**src/rtl/event_window_tx.sv**
```systemverilog
// event_window_tx
// ---------------------------------------------------------------------------
// Transmit-side front end for the graph builder.
//
// Raw DVS events (x, y, absolute timestamp, polarity) come in over a
// valid/ready handshake. The module slices the stream into fixed-length time
// windows. Each event's in-window time is quantized to GRAPH_BIT_WIDTH bits,
// and the event is emitted as a packed record through an output FIFO whose
// head is registered. An end-of-window marker separates windows.
//
// Ports
//   clk, rst            single clock, synchronous active-high reset
//   in_valid/in_ready   input handshake
//   in_x, in_y          sensor coordinates (IN_COORD_WIDTH)
//   in_ts               absolute timestamp (TS_WIDTH, wraps)
//   in_p                polarity
//   win_flush           pulse that closes the current window
//   out_valid/out_ready output handshake (FIFO head)
//   out_event           packed {x, y, t, p, valid}
//   out_eow             head entry is an end-of-window marker
//   drop_count          saturating count of out-of-range events dropped
//
// Build option
//   EVENT_TX_ROI_CHECK_EN  when defined, events with x or y outside the graph
//                          are consumed but dropped and counted. Otherwise
//                          coordinates are truncated and every event is kept.
// ---------------------------------------------------------------------------
module event_window_tx #(
    parameter int GRAPH_SIZE      = 256,
    parameter int TIME_WINDOW     = 50000,
    parameter int TS_WIDTH        = 32,
    parameter int IN_COORD_WIDTH  = 9,
    parameter int FIFO_DEPTH      = 16,
    parameter int GRAPH_BIT_WIDTH = $clog2(GRAPH_SIZE)
) (
    input  logic                         clk,
    input  logic                         rst,
    input  logic                         in_valid,
    output logic                         in_ready,
    input  logic [IN_COORD_WIDTH-1:0]    in_x,
    input  logic [IN_COORD_WIDTH-1:0]    in_y,
    input  logic [TS_WIDTH-1:0]          in_ts,
    input  logic                         in_p,
    input  logic                         win_flush,
    output logic                         out_valid,
    input  logic                         out_ready,
    output logic [3*GRAPH_BIT_WIDTH+1:0] out_event,
    output logic                         out_eow,
    output logic [15:0]                  drop_count
);

    localparam int GBW = GRAPH_BIT_WIDTH;
    localparam int EW  = 3 * GBW + 2;
    localparam int PW  = $clog2(FIFO_DEPTH);
    localparam int CW  = PW + 1;
    localparam int PRW = TS_WIDTH + 25;
    localparam logic [24:0]         RECIP  = 25'((64'(GRAPH_SIZE) << 24) / 64'(TIME_WINDOW));
    localparam logic [TS_WIDTH-1:0] TW_L   = TS_WIDTH'(TIME_WINDOW);
    localparam logic [TS_WIDTH:0]   TMAX_L = (TS_WIDTH + 1)'(GRAPH_SIZE - 1);
    localparam logic [CW:0]         LIMIT  = (CW + 1)'(FIFO_DEPTH - 2);

    typedef enum logic [1:0] {
        ST_IDLE   = 2'd0,
        ST_ACTIVE = 2'd1,
        ST_CLOSE  = 2'd2
    } state_t;

    state_t              state_r, state_s;
    logic [TS_WIDTH-1:0] t0_r;
    logic                flush_pending_r;

    logic                s1_valid_r, s1_eow_r, s1_p_r;
    logic [TS_WIDTH-1:0] s1_dt_r;
    logic [GBW-1:0]      s1_x_r, s1_y_r;
    logic                s2_valid_r;
    logic [EW:0]         s2_rec_r;

    logic [EW:0]         mem_r [FIFO_DEPTH];
    logic [PW-1:0]       wr_ptr_r, rd_ptr_r;
    logic [CW-1:0]       count_r;
    logic                head_valid_r;
    logic [EW:0]         head_rec_r;

    logic [TS_WIDTH-1:0] dt_s, enq_dt_s;
    logic [CW:0]         occ_s;
    logic                space_ok_s, in_range_s, flush_req_s, crossing_s;
    logic                in_ready_s, enq_s, marker_s, open_s, close_s;
    logic [PRW-1:0]      prod_s;
    logic [TS_WIDTH:0]   tq_s;
    logic [GBW-1:0]      t_s;
    logic [EW:0]         rec_s;
    logic                head_load_s, pop_s, bypass_s, push_s;
    logic                unused_bits_s;

    assign dt_s = in_ts - t0_r;
    // Everything already committed downstream counts against FIFO space, so
    // the pipeline never has to stall and a marker always finds room.
    assign occ_s = (CW + 1)'(count_r) + (CW + 1)'(head_valid_r)
                 + (CW + 1)'(s1_valid_r) + (CW + 1)'(s2_valid_r);
    assign space_ok_s  = (occ_s < LIMIT);
    assign flush_req_s = win_flush | flush_pending_r;

`ifdef EVENT_TX_ROI_CHECK_EN
    localparam logic [IN_COORD_WIDTH:0] GS_L = (IN_COORD_WIDTH + 1)'(GRAPH_SIZE);
    assign in_range_s    = ({1'b0, in_x} < GS_L) && ({1'b0, in_y} < GS_L);
    assign unused_bits_s = ^prod_s[23:0];
`else
    assign in_range_s    = 1'b1;
    assign unused_bits_s = ^{prod_s[23:0], in_x[IN_COORD_WIDTH-1:GBW], in_y[IN_COORD_WIDTH-1:GBW]};
`endif

    // A dropped (out-of-range) event never closes a window.
    assign crossing_s = in_valid & in_range_s & (dt_s >= TW_L);

    // Window FSM: next state, input ready and pipeline injection.
    always_comb begin
        state_s    = state_r;
        in_ready_s = 1'b0;
        enq_s      = 1'b0;
        marker_s   = 1'b0;
        open_s     = 1'b0;
        close_s    = 1'b0;
        enq_dt_s   = dt_s;
        case (state_r)
            ST_IDLE: begin
                in_ready_s = space_ok_s;
                enq_dt_s   = {TS_WIDTH{1'b0}};
                if (in_valid && space_ok_s && in_range_s) begin
                    enq_s   = 1'b1;
                    open_s  = 1'b1;
                    state_s = ST_ACTIVE;
                end else begin
                    state_s = ST_IDLE;
                end
            end
            ST_ACTIVE: begin
                if (flush_req_s) begin
                    close_s = 1'b1;
                    state_s = ST_CLOSE;
                end else if (crossing_s) begin
                    // The late event is refused and the marker goes in this
                    // very cycle, so the crossing costs a single input slot;
                    // the held event then opens the next window from IDLE.
                    marker_s = 1'b1;
                    state_s  = ST_IDLE;
                end else begin
                    in_ready_s = space_ok_s;
                    enq_s      = in_valid & space_ok_s & in_range_s;
                    state_s    = ST_ACTIVE;
                end
            end
            ST_CLOSE: begin
                marker_s = 1'b1;
                state_s  = ST_IDLE;
            end
            default: begin
                state_s = ST_IDLE;
            end
        endcase
    end

    assign in_ready = in_ready_s & ~rst;

    // FSM state, window origin and pending-flush flag.
    always_ff @(posedge clk) begin
        if (rst) begin
            state_r         <= ST_IDLE;
            t0_r            <= {TS_WIDTH{1'b0}};
            flush_pending_r <= 1'b0;
        end else begin
            state_r <= state_s;
            if (open_s) begin
                t0_r <= in_ts;
            end
            if (close_s) begin
                flush_pending_r <= 1'b0;
            end else if (win_flush && (state_r != ST_IDLE)) begin
                flush_pending_r <= 1'b1;
            end
        end
    end

    // Stage 1: capture in-window time and truncated fields.
    always_ff @(posedge clk) begin
        if (rst) begin
            s1_valid_r <= 1'b0;
            s1_eow_r   <= 1'b0;
            s1_dt_r    <= {TS_WIDTH{1'b0}};
            s1_x_r     <= {GBW{1'b0}};
            s1_y_r     <= {GBW{1'b0}};
            s1_p_r     <= 1'b0;
        end else begin
            s1_valid_r <= enq_s | marker_s;
            s1_eow_r   <= marker_s;
            s1_dt_r    <= enq_dt_s;
            s1_x_r     <= in_x[GBW-1:0];
            s1_y_r     <= in_y[GBW-1:0];
            s1_p_r     <= in_p;
        end
    end

    assign prod_s = PRW'(s1_dt_r) * PRW'(RECIP);
    assign tq_s   = prod_s[PRW-1:24];

    // Quantize, saturate and pack the stage-2 record.
    always_comb begin
        t_s   = {GBW{1'b0}};
        rec_s = {(EW + 1){1'b0}};
        if (tq_s > TMAX_L) begin
            t_s = GBW'(GRAPH_SIZE - 1);
        end else begin
            t_s = tq_s[GBW-1:0];
        end
        if (s1_eow_r) begin
            rec_s = {1'b1, {EW{1'b0}}};
        end else begin
            rec_s = {1'b0, s1_x_r, s1_y_r, t_s, s1_p_r, 1'b1};
        end
    end

    // Stage 2: quantized record register.
    always_ff @(posedge clk) begin
        if (rst) begin
            s2_valid_r <= 1'b0;
            s2_rec_r   <= {(EW + 1){1'b0}};
        end else begin
            s2_valid_r <= s1_valid_r;
            s2_rec_r   <= rec_s;
        end
    end

    // The head register refills whenever it is empty or being consumed; the
    // stage-2 record bypasses the array only when the array holds nothing.
    assign head_load_s = ~head_valid_r | out_ready;
    assign pop_s       = head_load_s & (count_r != {CW{1'b0}});
    assign bypass_s    = head_load_s & (count_r == {CW{1'b0}}) & s2_valid_r;
    assign push_s      = s2_valid_r & ~bypass_s;

    // FIFO storage array.
    always_ff @(posedge clk) begin
        if (push_s) begin
            mem_r[wr_ptr_r] <= s2_rec_r;
        end
    end

    // FIFO pointers, occupancy and registered head.
    always_ff @(posedge clk) begin
        if (rst) begin
            wr_ptr_r     <= {PW{1'b0}};
            rd_ptr_r     <= {PW{1'b0}};
            count_r      <= {CW{1'b0}};
            head_valid_r <= 1'b0;
            head_rec_r   <= {(EW + 1){1'b0}};
        end else begin
            if (push_s) begin
                wr_ptr_r <= wr_ptr_r + PW'(1);
            end
            if (pop_s) begin
                rd_ptr_r <= rd_ptr_r + PW'(1);
            end
            count_r <= count_r + CW'(push_s) - CW'(pop_s);
            if (head_load_s) begin
                if (pop_s) begin
                    head_valid_r <= 1'b1;
                    head_rec_r   <= mem_r[rd_ptr_r];
                end else if (s2_valid_r) begin
                    head_valid_r <= 1'b1;
                    head_rec_r   <= s2_rec_r;
                end else begin
                    head_valid_r <= 1'b0;
                    head_rec_r   <= {(EW + 1){1'b0}};
                end
            end
        end
    end

    assign out_valid = head_valid_r;
    assign out_event = head_rec_r[EW-1:0];
    assign out_eow   = head_rec_r[EW];

`ifdef EVENT_TX_ROI_CHECK_EN
    logic [15:0] drop_count_r;

    // Saturating count of consumed-but-dropped events.
    always_ff @(posedge clk) begin
        if (rst) begin
            drop_count_r <= 16'd0;
        end else if (in_valid && in_ready && !in_range_s && (drop_count_r != 16'hFFFF)) begin
            drop_count_r <= drop_count_r + 16'd1;
        end
    end

    assign drop_count = drop_count_r;
`else
    assign drop_count = 16'd0;
`endif

endmodule
```
**config.mk**
```make
export PLATFORM = asap7
export DESIGN_NAME = event_window_tx
export DESIGN_NICKNAME = d
export VERILOG_FILES = /design/src/rtl/event_window_tx.sv
export SDC_FILE = /design/constraint.sdc
export NUM_CORES = 1
export LEC_CHECK = 0
export ABC_AREA = 1
export BUFFER_PORTS_ARGS = -buffer_cell BUFx3_ASAP7_75t_R
export CAP_MARGIN = 15
export CORE_MARGIN = 3
export CORE_UTILIZATION = 54
export CORNER = TC
export CTS_BUF_LIST = BUFx8_ASAP7_75t_R BUFx16f_ASAP7_75t_R
export DETAILED_ROUTE_END_ITERATION = 12
export PLACE_DENSITY_LB_ADDON = 0.25
export SLEW_MARGIN = 20
export SYNTH_ARGS = -nofsm -noshare
export SYNTH_HDL_FRONTEND = slang
export SYNTH_SLANG_ARGS = --single-unit
export TNS_END_PERCENT = 20
```
**constraint.sdc**
```tcl
# times in ps, capacitances in fF
create_clock -name clk -period 980 [get_ports clk]
set_clock_uncertainty 10 [all_clocks]
set_input_delay 196 -clock clk [delete_from_list [all_inputs] [get_ports clk]]
set_output_delay 196 -clock clk [all_outputs]
set_load 2 [all_outputs]
```
After elaboration in Yosys (flattened, before gate mapping)
Memory sizes are Yosys's and may differ from the RTL's. A register that Yosys moved wholly into a read port is not among the register bits.
Cells that the tools add are included.

operators by class
  bitwise gates (word level) = 13
  add/subtract/negate cells = 8
  reductions and logical operators = 9
  equal/unequal tests = 2
  magnitude comparators = 3
  multiplexer cells = 27
  multiply operators = 1

operator list
  cell                    number
  $mux 27                 3
  $mul 32x17->49 const B  1
  $ge 32x16->1 const B    1
  $sub 32x32->32          1
  $gt 25x8->1 const B     1
  $mux 1                  16
  $add 6x1->6             2
  $add 4x1->4 const B     2
  $mux 4                  2
  $mux 8                  1
  $and 1x1->1             7
  $add 5x1->6             1
  $lt 6x4->1 const B      1
  $pmux 1 s2              3
  $reduce_or 2->1         3
  $add 5x1->5             1
  $logic_not 5->1         1
  $reduce_bool 5->1       1
  $sub 5x1->5             1
  $pmux 2 s2              1
  $not 1->1               3
  $or 1x1->1              3
  $eq 2x1->1 const B      1
  $eq 2x2->1 const B      1
  other kinds (4)         5

storage, ports and cells
  word-level logic and storage cells = 81
  memories = 1
  output and inout bits = 45
  RAM bits = 432
  bits of input ports = 56
  bits in registers = 155

memories
  memory  depth  width  read ports  clocked after memory_dff  write ports  line  RTL
  mem_r   16     27     1           1                         1            78    logic [EW:0] mem_r [FIFO_DEPTH];

Logic depth before layout (Yosys ltp)
Gate-level depths: netlist (run 1).

  word-level depth = 9
  mapped depth = 32
  gate-level depth less buffers = 31

Worst setup path before layout (run 1)
OpenSTA, ideal clock, no wires.

  path type = input to output
  from = input in_ts[0]
  to = output in_ready
  path buffers = 0
  data arrival time = 661.9 ps
  path slack = 112.1 ps
  required time = 774.0 ps
  cell stages on the path = 22
  path through = NOR2x1 -> FAx1 -> INVx1 -> OR3x1 -> NAND2x1 -> FAx1 -> OR2x2 -> AOI22x1 -> AOI21x1 -> OAI21x1 -> AO21x1 -> AO21x1 -> AOI21x1 -> OAI21x1 -> XNOR2x2 -> OAI21x1 -> NOR2x1 -> NAND2x1 -> NOR3x1 -> NAND3x1 -> AOI21x1 -> OA21x2

between the ends
  longest elaborated chain between the ends = 7

ends and longest elaborated chain
  element          line  RTL
  start, declared  42    input logic [TS_WIDTH-1:0] in_ts,
  $sub 32x32->32   95    assign dt_s = in_ts - t0_r;
  $ge 32x16->1     113   assign crossing_s = in_valid & in_range_s & (dt_s >= TW_L);
  $and 1x1->1      113
  $mux 1           140   end else if (crossing_s) begin
  $mux 1           137   if (flush_req_s) begin
  $pmux 1 s2       124   case (state_r)
  $and 1x1->1      162   assign in_ready = in_ready_s & ~rst;
  end, declared    39    output logic in_ready,

Every way passes these cells.

Final worst setup path (run 1)
Ends and elaborated chain as after synthesis.

==> results of run 1 <==
[cell type report]
type,instances,area [sq um],area share [%]
clock buffers,42,12.0,2.14
repair buffers,155,14.8,2.63
well taps,291,8.49,1.51
inverters,546,24.1,4.28
tie cells,16,0.700,0.124
clock inverters,20,3.03,0.539
multi-input cells,3005,327,58.1
flip-flops and latches,591,172,30.7
[power groups by stage]
stage / Clock [W] / Sequential, W / Combinational, W
2_1_floorplan: 0 / 0.000926 / 0.00159
3_3_place_gp: 0 / 0.000950 / 0.00173
3_5_place_dp: 0 / 0.000951 / 0.00174
4_1_cts: 0.000546 / 0.000927 / 0.00174
5_1_grt: 0.000566 / 0.000929 / 0.00182
6_report: 0.000544 / 0.000925 / 0.00174
[cells in the mapped netlist (69+ instances only)]
library cell	count
DFFHQNx1_ASAP7_75t_R	591
AO21x1_ASAP7_75t_R	567
INVx1_ASAP7_75t_R	541
NAND2x1_ASAP7_75t_R	528
OA21x2_ASAP7_75t_R	490
BUFx2_ASAP7_75t_R	271
NOR2x1_ASAP7_75t_R	249
FAx1_ASAP7_75t_R	229
AND2x2_ASAP7_75t_R	225
XOR2x2_ASAP7_75t_R	191
AOI21x1_ASAP7_75t_R	135
OAI21x1_ASAP7_75t_R	69
[worst max-delay path by stage]
| stage | from | end | slack [ps] | cells past startpoint |
|---|---|---|---|---|
| 2_1_floorplan | in_ts[0] | in_ready | 112 | 22 |
| 3_3_place_gp | in_ts[0] | in_ready | 42 | 24 |
| 3_5_place_dp | in_ts[0] | in_ready | 41 | 24 |
| 4_1_cts | in_ts[0] | in_ready | 40 | 24 |
| 5_1_grt | s1_dt_r[13] | s2_rec_r[5] | 9 | 29 |
| 6_report | in_ts[0] | in_ready | 47 | 24 |
[per-stage QoR]
stage	setup WS [ps]	instance area (sq um)	hold slack (ps)
finish	47.0	562	32.2
global route	9.26	562	36.8
CTS	40.2	562	31.7
detailed placement	40.6	547	39.1
global placement	42.3	547	39.1
floorplan	112	544	38.9
[cells in the final DEF (no fill, tap or decap), types with 135 or more instances in the layout]
master                instances
BUFx3_ASAP7_75t_R           136
FAx1_ASAP7_75t_R            229
OA21x2_ASAP7_75t_R          490
NAND2x1_ASAP7_75t_R         528
DFFHQNx1_ASAP7_75t_R        587
INVx1_ASAP7_75t_R           541
AO21x1_ASAP7_75t_R          567
NOR2x1_ASAP7_75t_R          249
XOR2x2_ASAP7_75t_R          191
AOI21x1_ASAP7_75t_R         135
AND2x2_ASAP7_75t_R          225
[flip-flops by register name (all words and copies together) (netlist names), named ones only]
register,flops
s1_y_r,8
flush_pending_r,1
s1_eow_r,1
count_r,5
mem_r,432
state_r,2
s1_valid_r,1
s2_valid_r,1
s1_p_r,1
rd_ptr_r,4
s1_x_r,8
wr_ptr_r,4
s2_rec_r,27
s1_dt_r,32
t0_r,32
out_valid,1
head_rec_r,27
[cell families (layout without fill, tap and decap cells)]
logic type / count (synthesis) / in the layout / share of synthesized area [%]
AOI/OAI and AO/OA: 1371 / 1371 / 25.1
xor gates and xnor gates: 245 / 245 / 7.24
adders and majority gates: 231 / 231 / 8.64
buffers and inverters: 824 / 763 / 8.18
DFF: 591 / 591 / 31.7
other: 1 / 16 / 0.00804
and+or+nand+nor: 1158 / 1158 / 19.1
[worst register-to-register path, delay by kind of cell (launching register included)]
kind                     cells  stage delay (ps)
XOR/XNOR                     1               54
AND/OR/NAND/NOR             13              249
buffers and inverters        3               60
adder cells (fa/ha/maj)      5              315
flip-flops                   1               98
AO/OA/AOI/OAI                7              121
[per-layer routing]
layer  share of wire (%)  global-route usage (%)  vias up
M1                     -                       -    13551
M2                    39                    21.8    19549
M3                    49                    18.5     1854
M4                    10                    1.96      125
M5                   1.4                   0.951        2
M6                     0                       0        0
M7                     0                       0        -
==> results by stage, run 1 <==
Logic synthesis:
- The fraction of registers with async set or reset after synthesis is 0%.
- By area the synthesized netlist is led by DFFHQNx1_ASAP7_75t_R 32%, OA21x2_ASAP7_75t_R 9.2%, AO21x1_ASAP7_75t_R 9.1%, FAx1_ASAP7_75t_R 8.6%, NAND2x1_ASAP7_75t_R 8.5%.
- The cell accounting for the most synthesized area is DFFHQNx1_ASAP7_75t_R.
- The number of distinct standard cells referenced by the synthesized netlist is between 40 and 50.
- The number of warnings issued by yosys is 1.
- Synthesis inferred ~600 register bits.
- The synthesized instance count is around 4400.
- Summing every instance area after synthesis gives 544 sq um.
- The area share of the largest cell type after synthesis is around a third.
- The mean cell area of the mapped netlist is roughly 0.12 sq um.
- Among all flip-flop cells after synthesis, the most frequent one is DFFHQNx1_ASAP7_75t_R.
- The share of the Yosys chip area taken by registers is a little under a third.

Clock tree:
- After clock tree synthesis, the flow added hold-fix buffers numbering 0.
- The CTS clock-pin slew for the worst setup and hold paths is about 17 ps.
- The maximum count of clock buffers along a single path is 3.
- After clock tree synthesis, the setup repair step added 0 buffers.
- The number of CTS-inserted buffers is 34.
- The tree built by TritonCTS fans out to a little under 600 sinks.
- The number of H-tree branching levels is 2.
- The clock insertion delay at the later pin of the skew report is 99 ps.
- Once the clock tree was built, the resizer swapped 0 gates to a different size.
- The library cell used as clock root buffer is BUFx8_ASAP7_75t_R.
- The TritonCTS clock tree is done.

Power and ir drop:
- The share of total power dissipated in sequential elements is approximately 29%.
- Net switching is 39.8% of the power.
- The analysis attributes to net switching a power of around 0.0013 W.
- IR analysis of the VDD net gives a maximum drop of between 0.002 and 0.003 V.
- The standby leakage power is 534 nW.
- The total power after layout is ~0.0032 W.
- The combinational power share is between 50% and 60%.
- The total power per unit cell area is approximately 5700 nW/um^2.
- The internal power consumption is around 0.0019 W.
- The clock power share is approximately 17%.

Setup path:
- The category of the critical setup timing path is primary input to output port.
- The signal on the critical path passes through BUFx3 > NOR2x1 > FAx1 > INVx1 > OR3x1 > NAND2x1 > FAx1 > OR2x2 > AOI22x1 > AOI21x1 > OAI21x1 > AO21x1 > AO21x1 > AOI21x1 > OAI21x1 > XNOR2x2 > OAI21x1 > NOR2x1 > NAND2x1 > NOR3x1 > NAND3x1 > AOI21x1 > OA21x2 > BUFx3.
- STA classifies the critical path startpoint as a primary input.
- The worst setup path is captured at an output port.
- On the critical path the largest part of the delay comes from compound AO/OA/AOI/OAI gates.
- The worst reg2reg path depth is 29.
- The worst endpoint data arrival time is just over 700 ps.
- For the worst setup path, the data required time is just under 800 ps.
- The startpoint of the worst register-to-register path is s1_dt_r[3].
- The worst register-to-register path has a setup slack of 55 ps.
- The end of the worst register-to-register path is s2_rec_r[5].
- The largest single stage delay on the critical path is between 40 and 50 ps.
- Together, buffers and inverters on the worst path number 3.
- The cell at the slowest stage of the critical path is XNOR2x2_ASAP7_75t_R.
- Of all nets on the critical path, the largest fanout is 3.

Drt:
- The residual antenna-violating net count after detailed routing is 0.
- The routed via count divided by cell count is between 7 and 8.
- After detailed routing, the wire length on M2 is roughly 4.2 mm.
- In the detailed route, the total length drawn on M4 is roughly 1.1 mm.
- The routed design has about 11 mm of wire.
- Detailed routing placed a total of 5.33 mm of wire on M3.
- The wire length per cell after detailed routing is ~2.3 um.
- The first routing iteration left ~830 violations.
- For this run, design rule violations remaining after detail routing come to 0.
- The total vias in the final route is roughly 35000.
- The number of optimization iterations in the first detailed-route pass is 6.

Cells and area:
- The post-route core utilization is between 50% and 60%.
- The layout has approximately 5300 filler cells.
- The growth of design area from synthesis to finish is 3.43%.
- The number of nets in the layout is roughly 4600.
- The final instance count without filler cells is around 4700.
- The number of antenna diodes in the final layout is 0.
- The share of final-layout standard cells stronger than drive strength 1 is 28.3%.

Floorplan:
- The core region area is slightly below 1000 sq um.
- The floorplan step set the die height to around 38 um.
- Pin placement for this block handled 101 I/O pins.
- The die outline area is around 1400 sq um.
- The row count is 116.
- Once the floorplan was initialized, standard cells occupied 54.8% of the core.
- The die span in x is roughly 38 um.

Placed design:
- The cell count after placement is about 4600.
- Port buffering added just over 80 buffers.
- The global placement routability congestion is around 0.58.
- After legalization and detailed placement, the total HPWL measured a little over 7 mm.

STA:
- The highest clock rate is 1.07 GHz.
- The number of max-slew violations in the final report came to 0.
- The accumulated negative setup slack is 0 ps.
- The final critical-path required period is approximately 930 ps.
- The final hold violation count is 0.
- Setup violations remaining at the end of the flow were counted as 0.
- Setup repair after global routing left no endpoint under its margin.
- The actual slew at the worst max-slew pin is around 240 ps.
- The worst relative slew slack is 24.3%.
- The final clock period utilization by the worst path is a little over nine tenths.

Run:
- The number of maximum-capacitance constraint violations is 0.

Outcome:
- The flow ran to the end, and the final reports show no timing, DRC or antenna violations.

Global routing:
- Entering global routing, the biggest net connects 144 pins.
- The via count of the first global-routing pass is roughly 32000.
- Summed over all layers, the global routing overflow is 0.
- Global routing consumed, over all layers together, under 10% of the routing resources.
- The first-pass GRT wire length is about 17 mm.

Worst hold path:
- The number of cells traversed by the worst hold path is 1.
- The type of the tightest min-delay check is flip-flop to flip-flop.
- The worst hold path begins at s1_y_r[7].
- The worst hold path terminates at s2_rec_r[17].
Power figures use the tool's default switching activity.
==> run 2: changes to the inputs <==
--- a/constraint.sdc
+++ b/constraint.sdc
@@ -4,3 +4,3 @@
 set_input_delay 196 -clock clk [delete_from_list [all_inputs] [get_ports clk]]
 set_output_delay 196 -clock clk [all_outputs]
-set_load 2 [all_outputs]
+set_load 5 [all_outputs]
==> run 2 against run 1 <==
Compared with the run above: hold slack better by 2.1 ps; sequential power hardly changed; cell count hardly changed; critical path depth stayed put; global-route usage hardly changed; largest cell class unchanged; largest power group unchanged.
==> results by stage, run 2 (synthesis gave the netlist of run 1 again) <==
Placed design:
- The placed wire-length estimate was 7.27 mm (+1.1%).
- The number of I/O port buffers is 82 (unchanged).
- The global placement routability congestion was 0.583 (+0.90%).

Clock tree:
- The clock insertion delay at the later pin of the skew report came to 102 ps (+2 ps).
- The tree is rooted in a BUFx8_ASAP7_75t_R.
- The number of CTS-inserted buffers was 34 (unchanged).
- The number of gates resized after CTS was 0 (unchanged).
- The post-CTS setup buffer count came to 0 (unchanged).
- The maximum count of clock buffers along a single path is 3 (unchanged).
- The number of H-tree branching levels is 2 (unchanged).
- TritonCTS built the clock tree.
- The CTS clock-pin slew for the worst setup and hold paths was 18 ps (about the same).
- The hold-fix buffer count after cts was 0 (unchanged).
- The number of clock sinks is 591 (unchanged).

Drt:
- The total vias in the final route is 35283 (+0.58%).
- The count of unresolved DRC violations after routing was 0 (unchanged).
- The total wire length after detailed routing came to 10.8 mm (+0.65%).
- The residual antenna-violating net count after detailed routing came to 0 (unchanged).
- The number of optimization iterations in the first detailed-route pass was 5 (-1).
- The first-iteration detailed-routing DRC count is 785 (-5.6%).
- The routed via count divided by cell count came to 7.56 (+0.53%).
- The wire length per cell after detailed routing is 2.32 um (+0.61%).

Setup path:
- The category of the critical setup timing path is primary input to output port.
- The data required time at the worst endpoint is 774 ps (about the same).
- The slack of the worst reg-to-reg path is 61 ps (+6 ps).
- The worst setup path is captured at an output port.
- In this run the critical register-to-register path is captured at s2_rec_r[5].
- The endpoint of the worst setup timing path is in_ready.
- The type of element launching the critical path is a primary input.
- The worst reg2reg path depth was 29 (unchanged).
- The startpoint of the most critical setup path is in_ts[0].
- The critical-path maximum fanout is 3 (unchanged).
- The worst endpoint data arrival time is 735 ps (+8 ps).
- The startpoint of the worst register-to-register path is s1_dt_r[4].

Global routing:
- The M2 global-route usage came to 21.7% (-0.061 points).
- The layer with the highest usage after global routing is M2.
- The first-pass GRT wire length is 17.0 mm (about the same).
- The M3 layer usage reported by global route is 18.6% (+0.15 points).
- The sum of overflow across all layers after global routing is 0 (unchanged).
- The overall routing resource usage is 8.95% (+0.015 points).
- The M4 global-route usage is 1.99% (+0.032 points).
- The via count of the first global-routing pass was 32069 (-0.18%).
- The maximum number of pins on one net before global-route repair is 145 (+0.69%).

Cells and area:
- The post-route core utilization is 56.6% (about the same).
- The share of final-layout standard cells stronger than drive strength 1 is 28.3% (+0.033 points).
- The number of flip-flops in the largest register is 432 (unchanged).
- The growth of design area from synthesis to finish is 3.34% (about the same).
- The number of nets in the layout is 4638 (+0.086%).
- The most common cell after layout, fill and taps aside is DFFHQNx1_ASAP7_75t_R.
- Leaving out fill and tap cells, the most frequent cells in the layout are 587 x DFFHQNx1_ASAP7_75t_R, 567 x AO21x1_ASAP7_75t_R, 541 x INVx1_ASAP7_75t_R.
- The number of diodes came to 0 (unchanged).
- In the final layout, the registers with the most flip-flops are mem_r (432), s1_dt_r (32), t0_r (32).
- The number of filler cells placed in the layout is 5174 (-2.9%).
- The largest register by flop count is mem_r.

Outcome:
- The flow ran to the end, and the final reports show no timing, DRC or antenna violations.

Worst hold path:
- The number of cells traversed by the worst hold path is 1 (unchanged).
- The type of the tightest min-delay check is flip-flop to flip-flop.

STA:
- The final setup violation count is 0 (unchanged).
- Setup repair after global routing left no endpoint under its margin.
- The accumulated negative setup slack came to 0 ps (unchanged).
- The final hold violation count is 0 (unchanged).
- The number of max-slew violations in the final report is 0 (unchanged).
- The worst relative slew slack is 20.3% (-4.0 points).
- The final critical-path required period was 941 ps (+8.04 ps).
- The highest clock rate was 1.06 GHz (-0.85%).
- The final clock period utilization by the worst path is 96.0% (+0.82 points).
- The actual slew at the worst max-slew pin is 255 ps (+12.9 ps).

Power and ir drop:
- The standby leakage power is 533 nW (about the same).
- The worst supply voltage drop on vdd was 0.00236 V (-18%).
- The total power per unit cell area is 5730 nW/um^2 (+0.53%).

Floorplan:
- The core region area is 993 sq um (unchanged).
- The row count is 116 (unchanged).
- The die outline area is 1420 sq um (unchanged).
- The initial cell density of the core is 54.8% (unchanged).
- The chip height is 37.7 um (unchanged).
- The die span in x came to 37.7 um (unchanged).
- The boundary pin count is 101 (unchanged).

Run:
- The number of maximum-capacitance constraint violations was 0 (unchanged).
==> run 2: changes by cell type in the layout (fill, tap and decap cells not counted), sizes merged <==
cell     change
INV          +1
BUF          +3
CKINVDC      -2
==> run 2: area by class of cell <==
type / instances / area [sq um] / area share [%]
flip-flops and latches: 591 / 172 / 30.7
clock buffers: 41 / 12.3 / 2.18
multi-input cells: 3005 / 327 / 58.2
clock inverters: 19 / 2.33 / 0.415
well taps: 291 / 8.49 / 1.51
tie cells: 16 / 0.700 / 0.125
inverters: 546 / 24.1 / 4.28
repair buffers: 159 / 14.7 / 2.62
==> run 2: worst min path at each step <==
stage,start,end,slack (ps)
after floorplan,s1_y_r[0],s2_rec_r[10],39
after global placement,s1_y_r[3],s2_rec_r[13],39
after detailed placement,s1_y_r[4],s2_rec_r[14],39
after CTS,s1_x_r[2],s2_rec_r[20],35
after global routing,s1_y_r[4],s2_rec_r[14],34
final,s1_y_r[4],s2_rec_r[14],34
==> run 2: worst max-delay path, cell delays in order <==
cell and delay [ps]:
BUFx3_ASAP7_75t_R 15, NOR2x1_ASAP7_75t_R 16, FAx1_ASAP7_75t_R 25, INVx1_ASAP7_75t_R 27, OR3x1_ASAP7_75t_R 39, NAND2x1_ASAP7_75t_R 17, FAx1_ASAP7_75t_R 25, OR2x2_ASAP7_75t_R 31
AOI22x1_ASAP7_75t_R 19, AOI21x1_ASAP7_75t_R 16, OAI21x1_ASAP7_75t_R 18, AO21x1_ASAP7_75t_R 25, AO21x1_ASAP7_75t_R 26, AOI21x1_ASAP7_75t_R 18, OAI21x1_ASAP7_75t_R 23, XNOR2x2_ASAP7_75t_R 43
OAI21x1_ASAP7_75t_R 10, NOR2x1_ASAP7_75t_R 15, NAND2x1_ASAP7_75t_R 15, NOR3x1_ASAP7_75t_R 20, NAND3x1_ASAP7_75t_R 18, AOI21x1_ASAP7_75t_R 18, OA21x2_ASAP7_75t_R 29, BUFx3_ASAP7_75t_R 24
==> run 2: stage by stage <==
stage	total power (W)	setup WS, ps	hold slack, ps	cells	cell area, sq um
floorplan	0.00253	106	38.9	4436	544
global placement	0.00269	36.8	39.0	4604	547
detailed placement	0.00270	32.4	39.3	4606	547
CTS	0.00322	32.1	34.8	4666	562
global route	0.00333	7.93	34.0	4668	562
finish	0.00322	38.9	34.3	4668	562
==> run 2: layer usage <==
| metal | wire length [um] | vias up |
|---|---|---|
| M7 | 0 | - |
| M1 | - | 13557 |
| M6 | 3 | 0 |
| M5 | 138 | 4 |
| M3 | 5350 | 1818 |
| M2 | 4280 | 19792 |
| M4 | 1070 | 112 |
==> run 2: power breakdown <==
group	leakage, nW	switching [W]	internal (W)	total (W)
clock network	21.5	0.000268	0.000276	0.000544
registers	129	0.0000752	0.000848	0.000923
logic	383	0.000943	0.000808	0.00175
==> run 3: changes to the inputs <==
PLACE_DENSITY = 0.84   (was not set)
PLACE_DENSITY_LB_ADDON = not set   (was 0.25)
clock period = 1135 ps   (was 980 ps; I/O delays follow)
==> run 3 against run 2 <==
Compared with the run above: worst setup slack better by 93 ps; utilization fell by 0.33 points; sequential share of layout area rose by 0.18 points; register-to-register slack better by 90 ps; sequential cell count unchanged; non-clock buffer count is 33 lower; final area shrank 0.58%; global-route usage shrank 0.21 points; clock-buffer cell count down 5; power shrank 15%; critical endpoint unchanged; largest cell class unchanged; largest power group unchanged.
==> results by stage, run 3 (synthesis gave the netlist of run 1 again) <==
Outcome:
- The run finished with clean final reports.

STA:
- In the finished design, the share of the clock period the worst path needs comes to between 80% and 90%.
- Based on the critical path, the design can be clocked at up to roughly 1.0 GHz.
- Setup repair after global routing left no endpoint under its margin.
- The number of max-slew violations in the final report is 0 (unchanged).
- The final critical-path required period is between 1000 and 1500 ps.
- The final setup violation count was 0 (unchanged).
- The worst relative slew slack is 22.6% (+2.3 points).
- The accumulated negative setup slack is 0 ps (unchanged).
- The actual slew at the worst max-slew pin came to 248 ps (-7.21 ps).
- The final hold violation count is 0 (unchanged).

Floorplan:
- The core region area is 993 sq um (unchanged).
- The die span in x was 37.7 um (unchanged).
- The boundary pin count came to 101 (unchanged).
- The row count is 116 (unchanged).
- The chip height is 37.7 um (unchanged).
- The initial cell density of the core is 54.8% (unchanged).
- The die outline area was 1420 sq um (unchanged).

Cells and area:
- The multi-input gate area in the final layout was 327 sq um (unchanged).
- In the final layout, the registers with the most flip-flops are mem_r (432), s1_dt_r (32), t0_r (32).
- The number of filler cells placed in the layout is 4694 (-9.3%).
- The number of nets in the layout is 4602 (-0.78%).
- The number of diodes is 0 (unchanged).
- The largest register by flop count is mem_r.
- The sequential standard cell area is 172 sq um (unchanged).
- The most common cell after layout, fill and taps aside is DFFHQNx1_ASAP7_75t_R.
- The number of flip-flops in the largest register was 432 (unchanged).
- The top cell types in the final layout, fill and taps aside, are 587 x DFFHQNx1_ASAP7_75t_R, 567 x AO21x1_ASAP7_75t_R, 539 x INVx1_ASAP7_75t_R.
- The post-route core utilization is 56.3% (-0.33 points).
- The growth of design area from synthesis to finish is 2.73%.
- The share of final-layout standard cells stronger than drive strength 1 was 27.8% (-0.53 points).

Worst hold path:
- The critical hold path startpoint is s1_x_r[3].
- The worst min-delay path endpoint is s2_rec_r[21].
- The number of cells traversed by the worst hold path is 1 (unchanged).
- In this run the worst hold path is classified as flip-flop to flip-flop.

Setup path:
- The peak per-stage delay on the critical path is 44 ps (about the same).
- The type of element launching the critical path is a primary input.
- The slack of the worst reg-to-reg path is 150 ps (+90 ps).
- The cell at the slowest stage of the critical path is XNOR2x2_ASAP7_75t_R.
- The worst register-to-register path begins at s1_dt_r[8].
- The worst endpoint data arrival time is 766 ps (+31 ps).
- The worst setup path is captured at an output port.
- The critical-path maximum fanout is 3 (unchanged).
- The largest delay contributor family on the critical path is compound AO/OA/AOI/OAI gates.
- The signal on the critical path passes through BUFx3 > NOR2x1 > FAx1 > INVx1 > OR3x1 > NAND2x1 > FAx1 > OR2x2 > AOI22x1 > AOI21x1 > OAI21x1 > AO21x1 > AO21x1 > AOI21x1 > OAI21x1 > XNOR2x2 > OAI21x1 > NOR2x1 > NAND2x1 > NOR3x1 > NAND3x1 > AOI21x1 > OA21x2 > BUFx3.
- The worst reg2reg path depth is 30 (+3.4%).
- The critical path starts at in_ts[0].
- The category of the critical setup timing path is primary input to output port.
- The end of the worst register-to-register path is s2_rec_r[7].
- The data required time at the worst endpoint is 898 ps (+124 ps).
- The count of buffering cells on the critical path with inverters included is 3 (unchanged).

Clock tree:
- The post-CTS setup buffer count is 0 (unchanged).
- The TritonCTS clock tree is done.
- The CTS clock-pin slew for the worst setup and hold paths is 21 ps (+4 ps).
- The number of gates resized after CTS came to 0 (unchanged).
- The clock insertion delay at the later pin of the skew report is 111 ps (+10 ps).
- The number of clock sinks was 591 (unchanged).
- The cell sitting at the root of the clock tree is a BUFx8_ASAP7_75t_R.
- The number of H-tree branching levels was 1 (-1).
- The number of CTS-inserted buffers came to 31 (-8.8%).
- The maximum count of clock buffers along a single path was 3 (unchanged).
- The hold-fix buffer count after cts was 0 (unchanged).

Drt:
- The residual antenna-violating net count after detailed routing is 0 (unchanged).
- The total vias in the final route is 35693 (+1.2%).
- The total wire length after detailed routing is 10.6 mm (-1.8%).
- The routed via count divided by cell count is 7.70 (+1.9%).
- The wire length on M3 is 5.48 mm (+2.5%).
- The number of optimization iterations in the first detailed-route pass is 4 (-1).
- The M4 routed wirelength is 1.25 mm (+16%).
- The wire length per cell after detailed routing was 2.30 um (-1.1%).
- The first-iteration detailed-routing DRC count is 773 (-1.5%).
- The count of unresolved DRC violations after routing came to 0 (unchanged).
- The M2 wire length was 3.66 mm (-14%).

Power and ir drop:
- The worst supply voltage drop on vdd is 0.00226 V (-4.2%).
- The standby leakage power came to 526 nW (-1.5%).
- The total power per unit cell area is 4910 nW/um^2 (-14%).

Placed design:
- The global placement routability congestion is 0.599 (+2.7%).
- The number of I/O port buffers is 82 (unchanged).
- The placed wire-length estimate is 7.09 mm (-2.5%).

Global routing:
- The maximum number of pins on one net before global-route repair is 179 (+23%).
- The overall routing resource usage is 8.74% (-0.21 points).
- The first-pass GRT wire length is 16.7 mm (-1.3%).
- The sum of overflow across all layers after global routing is 0 (unchanged).
- The via count of the first global-routing pass is 32936 (+2.7%).

Run:
- The number of maximum-capacitance constraint violations is 0 (unchanged).
## run 3: power by group
part	internal [W]	switching, W
Combinational	0.000693	0.000810
Clock	0.000211	0.000229
Sequential	0.000731	0.0000702
## run 3: area by class of cell
class | instances | area share, %
inverter | 546 | 4.31
clock buffer | 36 | 1.91
timing repair buffer | 126 | 2.12
multi-input combinational | 3005 | 58.5
sequential | 591 | 30.9
clock inverter | 22 | 0.634
tie | 16 | 0.125
tap | 291 | 1.52
## run 3: how the worst max path moves through the flow
stage / slack [ps] / depth (start not counted) / end
after global placement: 135 / 24 / in_ready
after detailed placement: 132 / 24 / in_ready
after floorplan: 199 / 22 / in_ready
final: 132 / 24 / in_ready
after global routing: 105 / 30 / s2_rec_r[6]
after CTS: 128 / 24 / in_ready
## run 3: metrics by stage
step | worst slack (ps) | area [sq um] | total power [W] | hold WS (ps) | cells
2_1_floorplan | 199 | 544 | 0.00218 | 38.9 | 4436
3_5_place_dp | 132 | 544 | 0.00232 | 39.2 | 4571
4_1_cts | 128 | 558 | 0.00275 | 35.3 | 4629
6_report | 132 | 559 | 0.00274 | 31.7 | 4633
5_1_grt | 105 | 559 | 0.00283 | 35.9 | 4633
3_3_place_gp | 135 | 544 | 0.00231 | 39.3 | 4569
## run 3: per-layer routing
| layer | share of wire [%] | global-route usage, % |
|---|---|---|
| M2 | 34 | 19.9 |
| M3 | 51 | 19.0 |
| M4 | 12 | 1.80 |
| M5 | 2.4 | 1.31 |
| M6 | 0.019 | 0 |
| M7 | 0 | 0 |
## run 3: worst reg2reg max path: cells and delay by family, from the launching register on
kind            cells  stage delay [ps]
fa+ha+maj           5              318
simple gates       15              301
flops               1              127
compound gates      5               80
buf+inv             4               77
xor+xnor            1               51
